===== src/rtl/divider_pkg.sv =====
// Shared definitions for the sequential divider tile: widths, FSM state
// encoding and the bit positions of the bidirectional uio pins.
package divider_pkg;

  // Operand widths: 8-bit dividend (a multiplier product), 4-bit divisor.
  localparam int N_W = 8;
  localparam int D_W = 4;

  // Iteration counter width; it counts N_W steps from N_W-1 down to 0.
  localparam int CNT_W = 3;

  // uio_in / uio_out bit positions.
  localparam int UIO_DIVISOR_LSB = 0;
  localparam int UIO_START       = 4;
  localparam int UIO_SEL         = 5;
  localparam int UIO_BUSY        = 6;
  localparam int UIO_DONE        = 7;

  // Only busy and done are driven outward on the uio bus.
  localparam logic [7:0] UIO_OE_MASK = 8'b1100_0000;

  // Results reported for a zero divisor.
  localparam logic [N_W-1:0] DBZ_QUOTIENT  = '1;
  localparam logic [D_W-1:0] DBZ_REMAINDER = '1;

  typedef enum logic [1:0] {
    IDLE = 2'd0,
    RUN  = 2'd1,
    DONE = 2'd2
  } state_e;

endpackage : divider_pkg


===== src/rtl/div_step.sv =====
// One restoring-division step: shift the next dividend bit into the partial
// remainder, subtract the divisor when it fits, and report the quotient bit.
module div_step
  import divider_pkg::*;
(
  input  logic [D_W-1:0] rem_i,
  input  logic           bit_i,
  input  logic [D_W-1:0] dvs_i,
  output logic [D_W:0]   rem_o,
  output logic           qbit_o
);

  logic [D_W:0] trial;
  logic [D_W:0] dvs_ext;

  // Trial subtraction; keep the shifted value when the divisor does not fit.
  always_comb begin
    trial   = {rem_i, bit_i};
    dvs_ext = {1'b0, dvs_i};
    if (trial >= dvs_ext) begin
      rem_o  = trial - dvs_ext;
      qbit_o = 1'b1;
    end else begin
      rem_o  = trial;
      qbit_o = 1'b0;
    end
  end

endmodule : div_step


===== src/rtl/tt_um_seq_divider_hhrb98.sv =====
// Sequential unsigned restoring divider tile (8-bit / 4-bit), one quotient
// bit per clock, wrapped in the Tiny Tapeout pin harness.
module tt_um_seq_divider_hhrb98
  import divider_pkg::*;
(
  input  logic       clk,
  input  logic       rst_n,
  input  logic       ena,
  input  logic [7:0] ui_in,
  input  logic [7:0] uio_in,
  output logic [7:0] uo_out,
  output logic [7:0] uio_out,
  output logic [7:0] uio_oe
);

  state_e             state_q, state_d;
  logic               start_q, start_d;
  logic [N_W-1:0]     dvd_q, dvd_d;
  logic [D_W-1:0]     dvs_q, dvs_d;
  logic [D_W:0]       rem_q, rem_d;
  logic [CNT_W-1:0]   cnt_q, cnt_d;
  logic               dbz_q, dbz_d;

  logic [D_W-1:0]     divisor_in;
  logic               start_in;
  logic               sel_in;
  logic               start_ev;
  logic               accept;
  logic               zero_divisor;
  logic               last_step;
  logic [D_W:0]       step_rem;
  logic               step_qbit;
  logic               busy;
  logic               done;

  // rem_q[D_W] stays 0 because rem < divisor after every step.
  logic               unused_ok;
  assign unused_ok = &{1'b0, uio_in[7:6], rem_q[D_W]};

  assign divisor_in   = uio_in[UIO_DIVISOR_LSB +: D_W];
  assign start_in     = uio_in[UIO_START];
  assign sel_in       = uio_in[UIO_SEL];
  assign start_ev     = ena && start_in && !start_q;
  assign accept       = start_ev && (state_q != RUN);
  assign zero_divisor = (divisor_in == '0);
  assign last_step    = (cnt_q == '0);

  div_step u_step (
    .rem_i  (rem_q[D_W-1:0]),
    .bit_i  (dvd_q[N_W-1]),
    .dvs_i  (dvs_q),
    .rem_o  (step_rem),
    .qbit_o (step_qbit)
  );

  // FSM state register.
  always_ff @(posedge clk or negedge rst_n) begin
    if (!rst_n) begin
      state_q <= IDLE;
    end else begin
      state_q <= state_d;
    end
  end

  // FSM next state; everything freezes while ena is low.
  always_comb begin
    state_d = state_q;
    if (ena) begin
      unique case (state_q)
        IDLE, DONE: begin
          if (accept) begin
            state_d = zero_divisor ? DONE : RUN;
          end
        end
        RUN: begin
          if (last_step) begin
            state_d = DONE;
          end
        end
        default: state_d = IDLE;
      endcase
    end
  end

  // FSM outputs, decoded from registered state only.
  always_comb begin
    busy = (state_q == RUN);
    done = (state_q == DONE);
  end

  // Datapath next values: capture on an accepted start, step while running.
  always_comb begin
    start_d = start_q;
    dvd_d   = dvd_q;
    dvs_d   = dvs_q;
    rem_d   = rem_q;
    cnt_d   = cnt_q;
    dbz_d   = dbz_q;
    if (ena) begin
      start_d = start_in;
      if (accept) begin
        dvs_d = divisor_in;
        cnt_d = CNT_W'(N_W - 1);
        if (zero_divisor) begin
          dvd_d = DBZ_QUOTIENT;
          rem_d = {1'b0, DBZ_REMAINDER};
          dbz_d = 1'b1;
        end else begin
          dvd_d = ui_in;
          rem_d = '0;
          dbz_d = 1'b0;
        end
      end else if (state_q == RUN) begin
        rem_d = step_rem;
        dvd_d = {dvd_q[N_W-2:0], step_qbit};
        cnt_d = cnt_q - CNT_W'(1);
      end
    end
  end

  // Datapath registers.
  always_ff @(posedge clk or negedge rst_n) begin
    if (!rst_n) begin
      start_q <= 1'b0;
      dvd_q   <= '0;
      dvs_q   <= '0;
      rem_q   <= '0;
      cnt_q   <= '0;
      dbz_q   <= 1'b0;
    end else begin
      start_q <= start_d;
      dvd_q   <= dvd_d;
      dvs_q   <= dvs_d;
      rem_q   <= rem_d;
      cnt_q   <= cnt_d;
      dbz_q   <= dbz_d;
    end
  end

  // Pin muxing; the result select only steers uo_out.
  always_comb begin
    if (sel_in) begin
      uo_out = {3'b000, dbz_q, rem_q[D_W-1:0]};
    end else begin
      uo_out = dvd_q;
    end
    uio_out           = '0;
    uio_out[UIO_BUSY] = busy;
    uio_out[UIO_DONE] = done;
    uio_oe            = UIO_OE_MASK;
  end

endmodule : tt_um_seq_divider_hhrb98


===== config.mk =====
export PLATFORM = ihp-sg13g2
export DESIGN_NAME = tt_um_seq_divider_hhrb98
export DESIGN_NICKNAME = d
export VERILOG_FILES = /design/src/rtl/divider_pkg.sv /design/src/rtl/div_step.sv /design/src/rtl/tt_um_seq_divider_hhrb98.sv
export SDC_FILE = /design/constraint.sdc
export NUM_CORES = 1
export LEC_CHECK = 0
export ABC_CLOCK_PERIOD_IN_PS = 2500
export BUFFER_PORTS_ARGS = -buffer_cell sg13g2_buf_2
export CORE_MARGIN = 20
export CORE_UTILIZATION = 55
export CTS_BUF_LIST = sg13g2_buf_8
export CTS_CLUSTER_SIZE = 5
export DETAILED_ROUTE_END_ITERATION = 10
export PLACE_DENSITY_LB_ADDON = 0.1
export SYNTH_ARGS = -nofsm -noshare
export SYNTH_HDL_FRONTEND = slang
export SYNTH_SLANG_ARGS = --single-unit

===== constraint.sdc =====
create_clock -name clk -period 2.5 [get_ports clk]
set_clock_uncertainty 0.2 [all_clocks]
set_input_delay 0.125 -clock clk [delete_from_list [all_inputs] [get_ports clk]]
set_output_delay 0.125 -clock clk [all_outputs]
set_load 0.05 [all_outputs]

===== ihp-sg13g2_excerpts/config.mk =====
# Excerpt of ihp-sg13g2/config.mk
# The design's config.mk overrides what is set with ?=.
export DONT_USE_CELLS += \
sg13g2_lgcp_1 \
sg13g2_sighold \
sg13g2_slgcp_1 \
sg13g2_dfrbp_2
export IO_PLACER_V ?= Metal2
export IO_PLACER_H ?= Metal3
export MIN_ROUTING_LAYER    ?= Metal2
export MAX_ROUTING_LAYER    ?= Metal5

===== ihp-sg13g2_excerpts/tech.lef =====
# Excerpt of ihp-sg13g2/lef/sg13g2_tech.lef
LAYER Metal2
  TYPE ROUTING ;
  DIRECTION VERTICAL ;
  PITCH 0.48 ;
  WIDTH 0.20 ;
END Metal2
LAYER Metal3
  TYPE ROUTING ;
  DIRECTION HORIZONTAL ;
  PITCH 0.42 ;
  WIDTH 0.20 ;
END Metal3
LAYER Metal4
  TYPE ROUTING ;
  DIRECTION VERTICAL ;
  PITCH 0.48 ;
  WIDTH 0.20 ;
END Metal4
LAYER Metal5
  TYPE ROUTING ;
  DIRECTION HORIZONTAL ;
  PITCH 0.42 ;
  WIDTH 0.20 ;
END Metal5
# Excerpt of ihp-sg13g2/lef/sg13g2_stdcell.lef
SITE CoreSite
  CLASS CORE ;
  SIZE 0.48 BY 3.78 ;
END CoreSite

===== ihp-sg13g2_excerpts/setRC.tcl =====
# Excerpt of ihp-sg13g2/setRC.tcl
# kohm/um and pF/um, for estimates until the routed wires are extracted.
set_layer_rc -layer Metal2 -resistance 2.53519E-03 -capacitance 1.69121E-04
set_layer_rc -layer Metal3 -resistance 1.54329E-03 -capacitance 1.82832E-04
set_layer_rc -layer Metal4 -resistance 6.31424E-04 -capacitance 1.66454E-04
set_layer_rc -layer Metal5 -resistance 6.84051E-04 -capacitance 8.57431E-05
set_wire_rc -signal -resistance 2.07259E-03 -capacitance 1.73072E-04
set_wire_rc -clock -resistance 2.48603E-03 -capacitance 1.44812E-04

===== ihp-sg13g2_excerpts/cells.lib =====
/* An excerpt, not the whole library; the values are those that the flow read. It holds, for a
   selection of cell families, the type with the most instances after synthesis of the first run.
   Some cells of the worst setup path after synthesis of the first run are included. Delay tables
   are given for some arcs of that path, cut to the rows and columns near its slews and loads. Of an
   arc's conditions, only those that set its delay on the path are kept. The other tables are
   samples, cut to their first index points. Everything else is left out. */
/* ihp-sg13g2/lib/sg13g2_stdcell_typ_1p20V_25C.lib */
library (sg13g2_stdcell_typ_1p20V_25C) {
  delay_model : table_lookup;
  capacitive_load_unit (1,pf);
  leakage_power_unit : "1pW";
  time_unit : "1ns";
  voltage_unit : "1V";
  nom_temperature : 25;
  nom_voltage : 1.2;
  operating_conditions (sg13g2_stdcell_typ_1p20V_25C) {
    process : 1;
    temperature : 25;
    voltage : 1.2;
  }
  lu_table_template (TIMING_DELAY_7x7ds1) {
    variable_1 : input_net_transition;
    variable_2 : total_output_net_capacitance;
  }
  power_lut_template (passive_POWER_7x1ds1) {
    variable_1 : input_transition_time;
  }
  cell (sg13g2_buf_1) {
    area : 7.2576;
    cell_leakage_power : 110.317;
    pin (X) {
      direction : "output";
      function : "A";
    }
    pin (A) {
      direction : "input";
      capacitance : 0.00226339;
      rise_capacitance : 0.00229273;
      fall_capacitance : 0.00223405;
    }
  }
  cell (sg13g2_dfrbpq_1) {
    area : 48.9888;
    cell_leakage_power : 510.516;
    pin (Q) {
      direction : "output";
      function : "IQ";
    }
    pin (CLK) {
      direction : "input";
      capacitance : 0.00276968;
      rise_capacitance : 0.00296935;
      fall_capacitance : 0.00253673;
      internal_power () {
        rise_power (passive_POWER_7x1ds1) {
          index_1 ("0.0186, 0.0966");
          values ( \
            "0.0110468, 0.0106605" \
          );
        }
      }
    }
    pin (D) {
      direction : "input";
      capacitance : 0.00141962;
      rise_capacitance : 0.00140953;
      fall_capacitance : 0.00142972;
    }
    pin (RESET_B) {
      direction : "input";
      capacitance : 0.00508666;
      rise_capacitance : 0.00509659;
      fall_capacitance : 0.00507838;
    }
    ff (IQ,IQN) {
      clear : "RESET_B'";
      clocked_on : "CLK";
      next_state : "D";
    }
  }
  cell (sg13g2_mux2_1) {
    area : 18.144;
    pin (X) {
      direction : "output";
      function : "(!S*A0)+(S*A1)";
      timing () {
        related_pin : "S";
        timing_sense : negative_unate;
        timing_type : combinational;
        when : "(A0 * !A1)";
        cell_fall (TIMING_DELAY_7x7ds1) {
          index_1 ("0.0186, 0.0966");
          index_2 ("0.001, 0.0234");
          values ( \
            "0.138607, 0.204684", \
            "0.171992, 0.237997" \
          );
        }
      }
    }
    pin (A0) {
      direction : "input";
      capacitance : 0.00278055;
      rise_capacitance : 0.00282301;
      fall_capacitance : 0.00273808;
    }
    pin (A1) {
      direction : "input";
      capacitance : 0.00288461;
      rise_capacitance : 0.0029269;
      fall_capacitance : 0.00284232;
    }
    pin (S) {
      direction : "input";
      capacitance : 0.00505031;
      rise_capacitance : 0.00509659;
      fall_capacitance : 0.00500403;
    }
  }
  cell (sg13g2_nand2_1) {
    area : 7.2576;
    cell_leakage_power : 81.2456;
    pin (Y) {
      direction : "output";
      function : "!(A*B)";
    }
    pin (A) {
      direction : "input";
      capacitance : 0.00288593;
      rise_capacitance : 0.00292764;
      fall_capacitance : 0.00284422;
    }
    pin (B) {
      direction : "input";
      capacitance : 0.00297812;
      rise_capacitance : 0.00309603;
      fall_capacitance : 0.0028602;
    }
  }
  cell (sg13g2_nor2_1) {
    area : 7.2576;
    cell_leakage_power : 82.9235;
    pin (Y) {
      direction : "output";
      function : "!(A+B)";
    }
    pin (A) {
      direction : "input";
      capacitance : 0.00304068;
      rise_capacitance : 0.00301218;
      fall_capacitance : 0.00306918;
    }
    pin (B) {
      direction : "input";
      capacitance : 0.00291906;
      rise_capacitance : 0.00299277;
      fall_capacitance : 0.00284534;
    }
  }
  cell (sg13g2_nor2b_2) {
    area : 12.7008;
    pin (Y) {
      direction : "output";
      function : "!(A+!B_N)";
      timing () {
        related_pin : "B_N";
        timing_sense : positive_unate;
        timing_type : combinational;
        cell_rise (TIMING_DELAY_7x7ds1) {
          index_1 ("0.0186, 0.0966, 0.174");
          index_2 ("0.001, 0.0468");
          values ( \
            "0.0785573, 0.213982", \
            "0.116584, 0.252127", \
            "0.14183, 0.278166" \
          );
        }
      }
    }
    pin (A) {
      direction : "input";
      capacitance : 0.00567165;
      rise_capacitance : 0.00582798;
      fall_capacitance : 0.00551533;
    }
    pin (B_N) {
      direction : "input";
      capacitance : 0.00268047;
      rise_capacitance : 0.00272502;
      fall_capacitance : 0.00263592;
    }
  }
  cell (sg13g2_o21ai_1) {
    area : 9.072;
    cell_leakage_power : 126.64;
    pin (Y) {
      direction : "output";
      function : "!((A1+A2)*B1)";
      timing () {
        related_pin : "A2";
        timing_sense : negative_unate;
        timing_type : combinational;
        cell_rise (TIMING_DELAY_7x7ds1) {
          index_1 ("0.0186, 0.0966");
          index_2 ("0.001, 0.0234");
          values ( \
            "0.0584838, 0.216364", \
            "0.0878974, 0.251992" \
          );
        }
      }
    }
    pin (A1) {
      direction : "input";
      capacitance : 0.00337155;
      rise_capacitance : 0.00346418;
      fall_capacitance : 0.00327892;
    }
    pin (A2) {
      direction : "input";
      capacitance : 0.0033406;
      rise_capacitance : 0.00352754;
      fall_capacitance : 0.00315366;
    }
    pin (B1) {
      direction : "input";
      capacitance : 0.00320963;
      rise_capacitance : 0.00329962;
      fall_capacitance : 0.00311964;
    }
  }
  cell (sg13g2_xor2_1) {
    area : 14.5152;
    pin (X) {
      direction : "output";
      function : "(A^B)";
      timing () {
        related_pin : "B";
        timing_sense : positive_unate;
        timing_type : combinational;
        when : "!A";
        cell_rise (TIMING_DELAY_7x7ds1) {
          index_1 ("0.0186, 0.0966");
          index_2 ("0.001, 0.0234");
          values ( \
            "0.0748588, 0.203347", \
            "0.106176, 0.236836" \
          );
        }
      }
    }
    pin (A) {
      direction : "input";
      capacitance : 0.00574527;
      rise_capacitance : 0.00581365;
      fall_capacitance : 0.00567688;
    }
    pin (B) {
      direction : "input";
      capacitance : 0.00513561;
      rise_capacitance : 0.00521677;
      fall_capacitance : 0.00505445;
    }
  }
}

=== After elaboration in Yosys (flattened, before gate mapping) ===
Index checks and enable logic that the tools add are counted.

* Output and inout bits: 24
* Memory bits (writable): 0
* Memories: 0
* Input port bits: 19
* Flip-flop bits (word level): 23
* Memory bits (read-only): 0
* Bits in latches: 0

* Reductions and logical operators: 12
* Magnitude comparators: 1
* $mul: 0
* Bitwise gates (word level): 0
* Divide/modulo/power cells: 0
* Shift-type cells: 0
* Add/subtract/negate cells: 2
* Equality and inequality tests: 5
* Multiplexer cells: 16

{| class="wikitable"
|+ Operators with widths
! kind !! count
|-
| 8-bit two-way mux || 4
|-
| 4-bit two-way mux || 4
|-
| 2-bit two-way mux || 3
|-
| 3-bit two-way mux || 2
|-
| 5-bit by 4-bit greater-or-equal comparator with 1-bit output || 1
|-
| 4-bit logical NOT || 1
|-
| 2-bit inequality test, second input constant || 2
|-
| 2-bit one-hot mux with 2 select lines || 1
|-
| 2-bit AND reduction || 2
|-
| 4-bit subtractor || 1
|-
| 1-bit logical AND || 3
|-
| 3-bit logical NOT || 1
|-
| 3-bit AND reduction || 1
|-
| 3-bit by 1-bit subtractor with 3-bit output, second input constant || 1
|-
| 2-bit by 1-bit == test with 1-bit output, second input constant || 1
|-
| 2-bit == test, second input constant || 1
|-
| 2-bit logical NOT || 1
|-
| 1-bit two-way mux || 2
|-
| 2-bit by 1-bit inequality test with 1-bit output, second input constant || 1
|-
| 2-bit nonzero test || 1
|-
| 2-bit OR reduction || 1
|-
| 1-bit logical NOT || 1
|}

=== Logic depth before layout (Yosys ltp) ===
Gate-level depths: netlist of the first run.

* Word-level depth: 5
* Gate-level depth with buffers: 7

=== Cells and area by module ===
A second synthesis of the first run with hierarchy kept.

* Cells, all modules: 174
* Area, all modules: 2,799.5 um^2

{| class="wikitable"
|+ By module, submodules not included
! module !! area an instance (um^2) !! instances !! seq. area each (um^2) !! cells an instance
|-
| tt_um_seq_divider_hhrb98 || 2,295.1 || 1 || 1,126.7 || 124
|-
| div_step || 504.4 || 1 || 0.0 || 50
|}

=== Worst setup path before layout of the first run ===
No wires, ideal clock.

* Kind: register to register
* From: register dvs_q[0]
* To: register rem_q[3]
* Path slack: 1.296 ns
* Required time: 2.173 ns
* Stages on the path, launching flop included: 7
* Arrival time: 0.877 ns
* Cell sequence: dfrbpq_1 -> nor2b_2 -> o21ai_1 -> a21oi_2 -> xor2_1 -> mux2_1 -> o21ai_1

* Word-level cells in the longest chain between the ends: 4
* Elaborated cells on any way between the ends: 5

{| class="wikitable"
|+ RTL lines
! element !! line !! source
|-
| start, declared || tt_um_seq_divider_hhrb98.sv:19 || <nowiki>logic [D_W-1:0] dvs_q, dvs_d;</nowiki>
|-
| start signal, assigned || tt_um_seq_divider_hhrb98.sv:133 || <nowiki>dvs_q <= dvs_d;</nowiki>
|-
| 4-bit subtractor or 5-bit by 4-bit greater-or-equal comparator with 1-bit output (tied branches) || div_step.sv:21, div_step.sv:20 ||
|-
| 4-bit two-way mux (*) || div_step.sv:20 || <nowiki>if (trial >= dvs_ext) begin</nowiki>
|-
| 4-bit two-way mux (*) || tt_um_seq_divider_hhrb98.sv:113 || <nowiki>end else if (state_q == RUN) begin</nowiki>
|-
| 4-bit two-way mux (*) || tt_um_seq_divider_hhrb98.sv:101 || <nowiki>if (accept) begin</nowiki>
|-
| end signal, assigned || tt_um_seq_divider_hhrb98.sv:134 || <nowiki>rem_q <= rem_d;</nowiki>
|-
| end, declared || tt_um_seq_divider_hhrb98.sv:20 || <nowiki>logic [D_W:0] rem_q, rem_d;</nowiki>
|}

Mark *: on every way between the ends. The rest lies on a longest branch, timed or not. The select of a mux whose other input is x is not followed.
A chain may end at the register's enable or synchronous reset.

=== Worst setup path after layout of the first run ===
* From: input uio_in[4]
* To: register dvd_q[4]

* Word-level cells in the longest chain between the ends: 5
* Elaborated cells on any way between the ends: 6

{| class="wikitable"
|+ RTL lines
! element !! line !! source
|-
| start, declared || tt_um_seq_divider_hhrb98.sv:10 || <nowiki>input logic [7:0] uio_in,</nowiki>
|-
| 1-bit logical AND (*) (2 in a row) || tt_um_seq_divider_hhrb98.sv:43 || <nowiki>assign start_ev = ena && start_in && !start_q;</nowiki>
|-
| 1-bit logical AND (*) || tt_um_seq_divider_hhrb98.sv:44 || <nowiki>assign accept = start_ev && (state_q != RUN);</nowiki>
|-
| 2-bit nonzero test (no source line) || -- ||
|-
| 2-bit AND reduction (no source line) || -- ||
|-
| end signal, assigned || tt_um_seq_divider_hhrb98.sv:132 || <nowiki>dvd_q <= dvd_d;</nowiki>
|-
| end, declared || tt_um_seq_divider_hhrb98.sv:18 || <nowiki>logic [N_W-1:0] dvd_q, dvd_d;</nowiki>
|}

Mark *: on every way between the ends. The rest lies on a longest branch, timed or not.

=== The excerpt's cells in the synthesized netlist of the first run ===
{| class="wikitable"
|+ Cells by type
! cell type !! count !! area of all instances (um^2)
|-
| dfrbpq_1 || 23 || 1,126.7
|-
| nor2_1 || 21 || 152.4
|-
| buf_1 || 17 || 123.4
|-
| o21ai_1 || 12 || 108.9
|-
| nand2_1 || 12 || 87.1
|-
| mux2_1 || 11 || 199.6
|-
| nor2b_2 || 3 || 38.1
|-
| xor2_1 || 1 || 14.5
|-
| types not in the excerpt (22) || 60 || 625.9
|-
| total || 160 || 2,476.6
|}

=== Slew, load and delay along the worst setup path after synthesis of the first run ===
No wires, ideal clock.

* Kind: register to register
* Launch clock arrival: 0.0000 ns

{| class="wikitable"
|+ Arc by arc
! cell type !! timing arc !! edge in and out !! input transition (ns) !! fanout !! load capacitance (pF) !! arc delay (ns) !! arrival at the output (ns)
|-
| dfrbpq_1 || CLK->Q || rise->rise || 0.0000 || 3 || 0.0092 || 0.1711 || 0.1711
|-
| nor2b_2 || B_N->Y || rise->rise || 0.0485 || 5 || 0.0162 || 0.1382 || 0.3094
|-
| o21ai_1 || A1->Y || rise->fall || 0.0863 || 2 || 0.0109 || 0.1150 || 0.4244
|-
| a21oi_2 || A1->Y || fall->rise || 0.0874 || 3 || 0.0111 || 0.0959 || 0.5203
|-
| xor2_1 || B->X || rise->rise || 0.0740 || 1 || 0.0051 || 0.1209 || 0.6412
|-
| mux2_1 || S->X || rise->fall || 0.0729 || 1 || 0.0032 || 0.1682 || 0.8094
|-
| o21ai_1 || A2->Y || fall->rise || 0.0359 || 1 || 0.0014 || 0.0679 || 0.8773
|}

* Arrival time: 0.8773 ns
* Required time: 2.1731 ns
* Path slack: 1.2958 ns

==> summary.md, run 1 <==
| Metric | Value |
|---|---|
| Worst hold margin | `0.0152 ns` |
| Leakage | `103 nW` |
| Post-layout util | `69.1%` |
| # diodes | `0` |
| Total congestion overflow | `0` |
| Power Total | `1.62 mW` |
| Yosys reg bits | `23` |
| Vias in the first global route | `1151` |
| Post-Syn Area | `2480 sq um` |
| Core Rows | `17` |
| Clock sinks | `23` |
| WL Metal3 | `1.85 mm` |
| DIE AREA | `11500 sq um` |
| Synth unique cells | `30` |
| Via Count | `1161` |
| Boundary pin count | `43` |
| Drc violations | `0` |
| Final ANT Viol Nets | `0` |
| Clock tree root buffer cell | `buf_8` |
| Slew @ Worst Pin | `0.280 ns` |
| Ys flop type | `dfrbpq_1` |
| Avg Cell Area, Syn | `15.5 sq um` |
| Die width | `107 um` |
| Status | `complete, no violations` |
| Cell area after layout | `2960 sq um` |
| Fin crit period | `1.61 ns` |
| H-tree depth | `2` |
| Critical path start-end classification | `input port to flip-flop` |
| Pre-Repair DR Iteration Count | `4` |
| Pins over their fanout limit | `0` |
| Final period utilization | `64.5%` |
| WP data required | `2.29 ns` |
| Worst hold path type | `input port to flip-flop` |
| Commonest cells after routing, fill and taps aside | `26 x buf_2, 23 x dfrbpq_1, 21 x nor2_1` |
| First-pass GRT wire length | `7.54 mm` |
| HPWL Detailed | `3.85 mm` |
| R2r setup slk | `0.97 ns` |
| PD cells | `547 nW/um^2` |
| Worst Path Arrival | `1.40 ns` |
| Crit path launch type | `input port` |
| Die Y | `107 um` |
| Max_cap viols | `0` |
| Synth-to-layout area growth | `19.6%` |
| Most frequent standard cell in the layout excluding fill and tap cells | `buf_2` |
| Pins Over Slew Limit | `0` |
| CP Capture Type | `flip-flop` |
| Achievable clock frequency | `620 MHz` |
| Fin cells | `199` |
| Post-CTS Resized | `0` |
| Clock slew at reported path FFs | `0.03 ns` |
| Initial antenna violation count | `0` |
| Fillers | `208` |
| Area after DPL | `2660 sq um` |
| Dpl ws | `1.04 ns` |
| Worst R2R Start | `state_q[0]` |
| Pin count of the biggest net entering global routing | `9` |
| Final net count | `219` |
| Share of layout cells above drive strength 1 | `19.6%` |
| Synthesized instance count | `160` |
| Num CTS Buffers | `5` |
| CTS max path bufs | `2` |
| Port bufs | `26` |
| Seq/Total Area, Yosys | `45.5%` |
| TritonCTS clock tree | `built` |
| Setup crit end | `dvd_q[4]` |
| Tapcell Cnt | `0` |
| Worst rel slew slack | `88.8%` |
| Worst r2r path cells | `6` |
| Total GRT Usage | `6.23%` |
| Routed WL per cell | `24.7 um` |
| Worst R2R End | `dvd_q[4]` |
| Worst setup path startpoint | `uio_in[4]` |
| Vias per cell | `5.83` |
| DRT Metal2 WL | `2.83 mm` |
| Synth Warn # | `1` |
| Worst-Skew Late Latency | `0.14 ns` |
| CP Max Fanout | `8` |
| # setup viols final | `0` |
| RD Place Congestion | `0.528` |
| Routed wl Metal4 | `232 um` |
| Core Box Area | `4290 sq um` |
| Starting density of the core | `57.8%` |
| Post-placement cell count | `182` |
| Unrepaired setup endpoints after global routing | `no` |
| Initial DRC count | `100` |
| Final WS setup | `0.886 ns` |
| Fin. Hold Viols | `0` |
| Final setup TNS | `0 ns` |
| Peak VDD IR | `3100 uV` |
| Routed WL | `4.91 mm` |
cells in the mapped netlist, drive strengths merged, types with 2 or more instances:
cell    number  area (sq um)
nand2       12          87.1
nand2b       5          45.4
a21oi        6          59.9
nor2        24           185
dfrbpq      23          1130
nor3         7          63.5
or2          2          18.1
a22oi        2          21.7
inv          5          27.2
xnor2        3          43.5
mux2        12           220
o21ai       12           109
a21o         2          25.4
nand3        3          27.2
buf         21           176
nor2b        9          92.5
a221oi       4          58.1
or4          2          29.0
state kept, by name (all words and copies together), names as in the netlist:
| signal | count |
|---|---|
| start_q | 1 |
| rem_q | 4 |
| state_q | 2 |
| dvs_q | 4 |
| dvd_q | 8 |
| dbz_q | 1 |
| cnt_q | 3 |
kinds of logic after synthesis:
family,synth area share (%)
multiplexers,8.86
flip-flops,45.5
AO/OA/AOI/OAI,11.1
AND/OR/NAND/NOR,23.4
other,0.586
XOR/XNOR,2.34
buffers and inverters,8.21
layer usage:
layer	up-vias	share of wire, %	global-route usage [%]
Metal1	608	-	-
Metal2	515	58	17.7
Metal3	38	38	8.46
Metal4	0	4.7	0
Metal5	-	0	0
worst max-delay path: stages:
cell and delay (ns):
dlygate4sd3_1 0.34, buf_2 0.08, nor2b_2 0.14, nand2_1 0.10, or2_1 0.23, nand2_1 0.17
nor2_1 0.07, nor3_1 0.15
repair_timing:
action	CTS	global route
hold buffers	11	0
hold endpoints to repair	11	0
setup buffers	0	0
setup endpoints to repair	0	0
final cells by class:
type	count	area (sq um)	area share [%]
Multi-Input combinational cell	109	1130	38.2
Clock inverter	1	5.44	0.184
Inverter	5	27.2	0.919
Clock buffer	5	118	3.98
Tie cell	14	102	3.43
Sequential cell	23	1130	38.0
Timing Repair Buffer	42	452	15.2
power by group:
part | internal, mW | switching [mW] | total (mW)
logic | 0.256 | 0.333 | 0.589
registers | 0.708 | 0.0882 | 0.797
clock network | 0.148 | 0.0863 | 0.235
how the worst min path moves through the flow:
stage / cells after the start / endpoint / slack [ns] / start
4_1_cts: 2 / dvs_q[0] / 0.008 / uio_in[0]
3_5_place_dp: 1 / dbz_q / 0.11 / rst_n
5_1_grt: 2 / dvs_q[0] / 0.02 / uio_in[0]
2_1_floorplan: 0 / cnt_q[0] / 0.02 / rst_n
6_report: 2 / dvs_q[0] / 0.02 / uio_in[0]
3_3_place_gp: 1 / cnt_q[1] / 0.09 / cnt_q[1]
No activity file was read; power rests on OpenSTA's default activity.
==> inputs of run 2 (changes only) <==
Settings changed: ABC_CLOCK_PERIOD_IN_PS 2500 to 1670, CORE_UTILIZATION 55 to 54.
Clock period 2.5 ns to 1.67 ns, I/O delays scaled along.
==> summary.md, run 2 (synthesis gave the netlist of run 1 again) <==
| Metric | Value |
|---|---|
| Status | `complete, no violations` |
| Switching Share | `31.4%` |
| Vias per cell | `5.77` |
| Final net count | `223` |
| Largest registers | `dvd_q x8, dvs_q x4, rem_q x4` |
| Multi-input gate area | `1130 sq um` |
| HPWL Detailed | `3.72 mm` |
| Total congestion overflow | `0` |
| WP data required | `1.48 ns` |
| Routed wl Metal4 | `75 um` |
| Largest register FFs | `8` |
| Switch Pwr | `0.765 mW` |
| Drc violations | `0` |
| Post-layout util | `70.1%` |
| Fillers | `212` |
| Highest Signal Layer | `Metal4` |
| Initial DRC count | `90` |
| Achievable clock frequency | `670 MHz` |
| Worst hold path type | `input port to flip-flop` |
| Tapcell Cnt | `0` |
| DRT Metal2 WL | `2.88 mm` |
| # setup viols final | `0` |
| Max_cap viols | `0` |
| Via Count | `1172` |
| Pre-Repair DR Iteration Count | `4` |
| Boundary pin count | `43` |
| Die Y | `108 um` |
| Leakage | `100 nW` |
| PD cells | `804 nW/um^2` |
| Routed WL per cell | `24.2 um` |
| Final period utilization | `89.4%` |
| Port bufs | `26` |
| R2r setup slk | `0.25 ns` |
| Initial antenna violation count | `0` |
| Pins Over Slew Limit | `0` |
| Routed WL | `4.92 mm` |
| RD Place Congestion | `0.533` |
| Clock tree root buffer cell | `buf_8` |
| Most frequent standard cell in the layout excluding fill and tap cells | `buf_2` |
| Pin count of the biggest net entering global routing | `9` |
| Num CTS Buffers | `5` |
| Critical path start-end classification | `input port to flip-flop` |
| Top reg by flops | `dvd_q` |
| Clock sinks | `23` |
| Share of layout cells above drive strength 1 | `19.2%` |
| Slew @ Worst Pin | `0.354 ns` |
| CP Max Fanout | `8` |
| Die width | `108 um` |
| Unrepaired setup endpoints after global routing | `no` |
| Clock slew at reported path FFs | `0.03 ns` |
| Fin. Hold Viols | `0` |
| Pins over their fanout limit | `0` |
| Total GRT Usage | `6.52%` |
| First-pass GRT wire length | `8.02 mm` |
| Fin crit period | `1.49 ns` |
| CTS max path bufs | `2` |
| Flop pwr share | `49.0%` |
| Final setup TNS | `0 ns` |
| Worst Path Arrival | `1.30 ns` |
| # diodes | `0` |
| TritonCTS clock tree | `built` |
| Final ANT Viol Nets | `0` |
| DIE AREA | `11600 sq um` |
| H-tree depth | `2` |
| Starting density of the core | `57.4%` |
| Clk network pwr share | `14.5%` |
| CP Capture Type | `flip-flop` |
| Vias in the first global route | `1239` |
| Commonest cells after routing, fill and taps aside | `26 x buf_2, 23 x dfrbpq_1, 21 x nor2_1` |
| Int Pwr | `1.67 mW` |
| Crit path launch type | `input port` |
| Core Rows | `17` |
| Synth-to-layout area growth | `22.3%` |
| Peak VDD IR | `6030 uV` |
| Seq. cell area | `1130 sq um` |
| Post-CTS Resized | `0` |
| Core Box Area | `4320 sq um` |
| Combinational fraction of design power | `36.4%` |
| Worst-Skew Late Latency | `0.14 ns` |
| Worst rel slew slack | `85.9%` |
| WL Metal3 | `1.96 mm` |
-- run 2: worst max-delay path, cell delays in order --
cell and delay (ns):
dlygate4sd3_1 0.35, buf_2 0.08, nor2b_2 0.13, nand2_1 0.09, or2_1 0.23, nand2_1 0.18
nor2_1 0.07, nor3_1 0.10
-- run 2: path summary, 6_finish.rpt --
kind | cells after the start | to | from
max | 8 | dvd_q[4] | uio_in[4]
min | 4 | dvd_q[6] | ui_in[6]
max reg2reg | 5 | rem_q[0] | state_q[0]
min reg2reg | 1 | cnt_q[1] | cnt_q[1]
max in group asynchronous | 3 | dvs_q[1] | rst_n
min in group asynchronous | 2 | cnt_q[1] | rst_n
-- run 2: layout make-up --
type / instances / area share, %
multi-input combinational: 109 / 37.4
sequential: 23 / 37.2
timing repair buffer: 46 / 17.1
clock buffer: 5 / 3.89
tie: 14 / 3.36
inverter: 5 / 0.899
clock inverter: 1 / 0.180
-- run 2: stage by stage --
| stage | power [mW] | setup WS [ns] | hold slack, ns | instance area [sq um] | cells |
|---|---|---|---|---|---|
| final | 2.44 | 0.177 | 0.00563 | 3030 | 203 |
| after detailed placement | 2.06 | 0.267 | 0.0728 | 2660 | 182 |
| after floorplan | 1.87 | 0.466 | -0.0195 | 2560 | 172 |
| after global placement | 2.02 | 0.336 | 0.0681 | 2660 | 182 |
| after global routing | 2.57 | 0.0435 | 0.0129 | 3030 | 203 |
| after CTS | 2.45 | 0.160 | 0.00292 | 3030 | 203 |
-- run 2: metal layers --
metal	vias to the layer above	track usage [%]
Metal5	-	0
Metal4	0	0
Metal3	19	9.26
Metal2	536	17.9
Metal1	617	-
-- run 2: power by group through the flow --
stage / Sequential, mW / Clock [mW] / Combinational, mW
2_1_floorplan: 1.16 / 0 / 0.712
3_3_place_gp: 1.19 / 0 / 0.835
3_5_place_dp: 1.20 / 0 / 0.859
4_1_cts: 1.20 / 0.362 / 0.889
5_1_grt: 1.22 / 0.376 / 0.974
6_report: 1.19 / 0.354 / 0.887
-- run 2: what timing repair did --
action	4_1_cts	5_1_grt
endpoints found under the setup margin	0	0
hold buffers	15	0
hold endpoints to repair	17	0
setup buffers	0	0
==> inputs of run 3 (changes only) <==
Settings changed: BUFFER_PORTS_ARGS -buffer_cell sg13g2_buf_2 to -buffer_cell sg13g2_buf_4, SETUP_SLACK_MARGIN set to 0.02.
==> summary.md, run 3 (synthesis gave the netlist of run 1 again) <==
| Metric | Value |
|---|---|
| Status | `complete, no violations` |
| Worst rel slew slack | `87.5%` |
| Core Box Area | `4320 sq um` |
| Setup crit end | `dvd_q[3]` |
| Synth-to-layout area growth | `28.3%` |
| Clock sinks | `23` |
| HPWL Detailed | `3.94 mm` |
| TritonCTS clock tree | `built` |
| Drc violations | `0` |
| Clock tree root buffer cell | `buf_8` |
| CTS max path bufs | `2` |
| Critical path, cell by cell | `dlygate4sd3_1 -> buf_4 -> nor2b_2 -> nand2_1 -> or2_1 -> nand2_1 -> nor2_1 -> nor3_1` |
| Switch Pwr | `0.779 mW` |
| Worst-Skew Late Latency | `0.14 ns` |
| Fin crit period | `1.50 ns` |
| Most common cell on crit path | `nand2_1` |
| Worst hold margin | `0.0259 ns` |
| Final WS setup | `0.166 ns` |
| Core Rows | `17` |
| Final period utilization | `90.0%` |
| Combinational fraction of design power | `37.8%` |
| Routed WL | `5.06 mm` |
| First-pass GRT wire length | `8.04 mm` |
| Worst r2r path cells | `5` |
| Boundary pin count | `43` |
| Num CTS Buffers | `5` |
| Pin count of the biggest net entering global routing | `9` |
| CP Max Fanout | `8` |
| Die width | `108 um` |
| Post-placement cell count | `183` |
| Tapcell Cnt | `0` |
| H-tree depth | `2` |
| R2r setup slk | `0.31 ns` |
| Die Y | `108 um` |
| Final setup TNS | `0 ns` |
| # diodes | `0` |
| Total congestion overflow | `0` |
| # setup viols final | `0` |
| Largest registers | `dvd_q x8, dvs_q x4, rem_q x4` |
| Most frequent standard cell in the layout excluding fill and tap cells | `buf_4` |
| Top reg by flops | `dvd_q` |
| Setup Fix Bufs, Post-CTS | `0` |
| Clk network pwr share | `14.3%` |
| Via Count | `1182` |
| Crit path launch type | `input port` |
| Pre-Repair DR Iteration Count | `4` |
| Clock slew at reported path FFs | `0.03 ns` |
| Leakage | `97.9 nW` |
| Largest register FFs | `8` |
| Fin. Hold Viols | `0` |
| Fin cells | `204` |
| Commonest cells after routing, fill and taps aside | `26 x buf_4, 23 x dfrbpq_1, 21 x nor2_1` |
| Dpl ws | `0.318 ns` |
| Share of layout cells above drive strength 1 | `19.1%` |
| Flop pwr share | `47.9%` |
| Peak VDD IR | `7020 uV` |
| Slew @ Worst Pin | `0.314 ns` |
| Pins Over Slew Limit | `0` |
| Worst R2R Start | `state_q[0]` |
| Critical path start-end classification | `input port to flip-flop` |
| Int Pwr | `1.72 mW` |
| Worst R2R End | `dvd_q[3]` |
| Min-Delay Startpoint | `ui_in[6]` |
| Final net count | `224` |
| Switching Share | `31.2%` |
| Routed WL per cell | `24.8 um` |
| Max_cap viols | `0` |
| CP Capture Type | `flip-flop` |
| PD cells | `786 nW/um^2` |
| Vias in the first global route | `1240` |
| Worst setup path startpoint | `uio_in[4]` |
| Vias per cell | `5.79` |
| Port bufs | `26` |
| Pins over their fanout limit | `0` |
| Power Total | `2.50 mW` |
| DIE AREA | `11600 sq um` |
| Final ANT Viol Nets | `0` |
| Starting density of the core | `57.4%` |
| Achievable clock frequency | `665 MHz` |
| Unrepaired setup endpoints after global routing | `no` |
| Worst hold path type | `input port to flip-flop` |
| WP data required | `1.48 ns` |
| Slowest-stage cell, CP | `dlygate4sd3_1` |
| Total GRT Usage | `6.54%` |
| RD Place Congestion | `0.538` |
| Worst Path Arrival | `1.31 ns` |
| Initial DRC count | `107` |
| CP max stage delay | `0.35 ns` |
| Initial antenna violation count | `0` |
| Post-CTS Resized | `0` |
[run 3: area by class of cell]
class | instances | area [sq um]
tie cells | 14 | 102
clock inverters | 1 | 5.44
inverters | 5 | 27.2
multi-input cells | 109 | 1130
clock buffers | 5 | 118
repair buffers | 47 | 666
flip-flops and latches | 23 | 1130
fillers | 185 | 1140
[run 3: what timing repair did]
action	4_1_cts	5_1_grt
setup endpoints to repair	0	0
hold endpoints to repair	19	0
hold buffers	15	0
[run 3: metrics by stage]
stage	area, sq um	util, %
2_1_floorplan	2560	-
3_3_place_gp	2810	65.0
3_5_place_dp	2810	65.0
4_1_cts	3180	73.6
5_1_grt	3180	73.6
6_report	3180	73.6
[run 3: worst min path at each step]
stage / end / cells past startpoint / slack (ns)
final: dvd_q[6] / 4 / 0.03
after floorplan: cnt_q[0] / 0 / -0.02
after global placement: dvd_q[7] / 3 / 0.07
after global routing: dvd_q[6] / 4 / 0.05
after detailed placement: dvd_q[2] / 3 / 0.07
after CTS: dvd_q[6] / 4 / 0.02
[run 3: power groups by stage]
stage          Clock [mW]  Combinational (mW)  Sequential, mW
5_1_grt             0.382                1.03            1.22
3_5_place_dp            0               0.919            1.20
4_1_cts             0.364               0.946            1.19
3_3_place_gp            0               0.881            1.19
2_1_floorplan           0               0.712            1.16
6_report            0.358               0.943            1.20
[run 3: critical path: cells and delay by family]
family,cells,cell delay (ns)
buffers and inverters,2,0.44
AND/OR/NAND/NOR,6,0.76
[run 3: routing by layer]
layer,GRT usage [%],routed length (um)
Metal2,17.9,2860
Metal3,9.07,1990
Metal4,0.388,213
Metal5,0,0
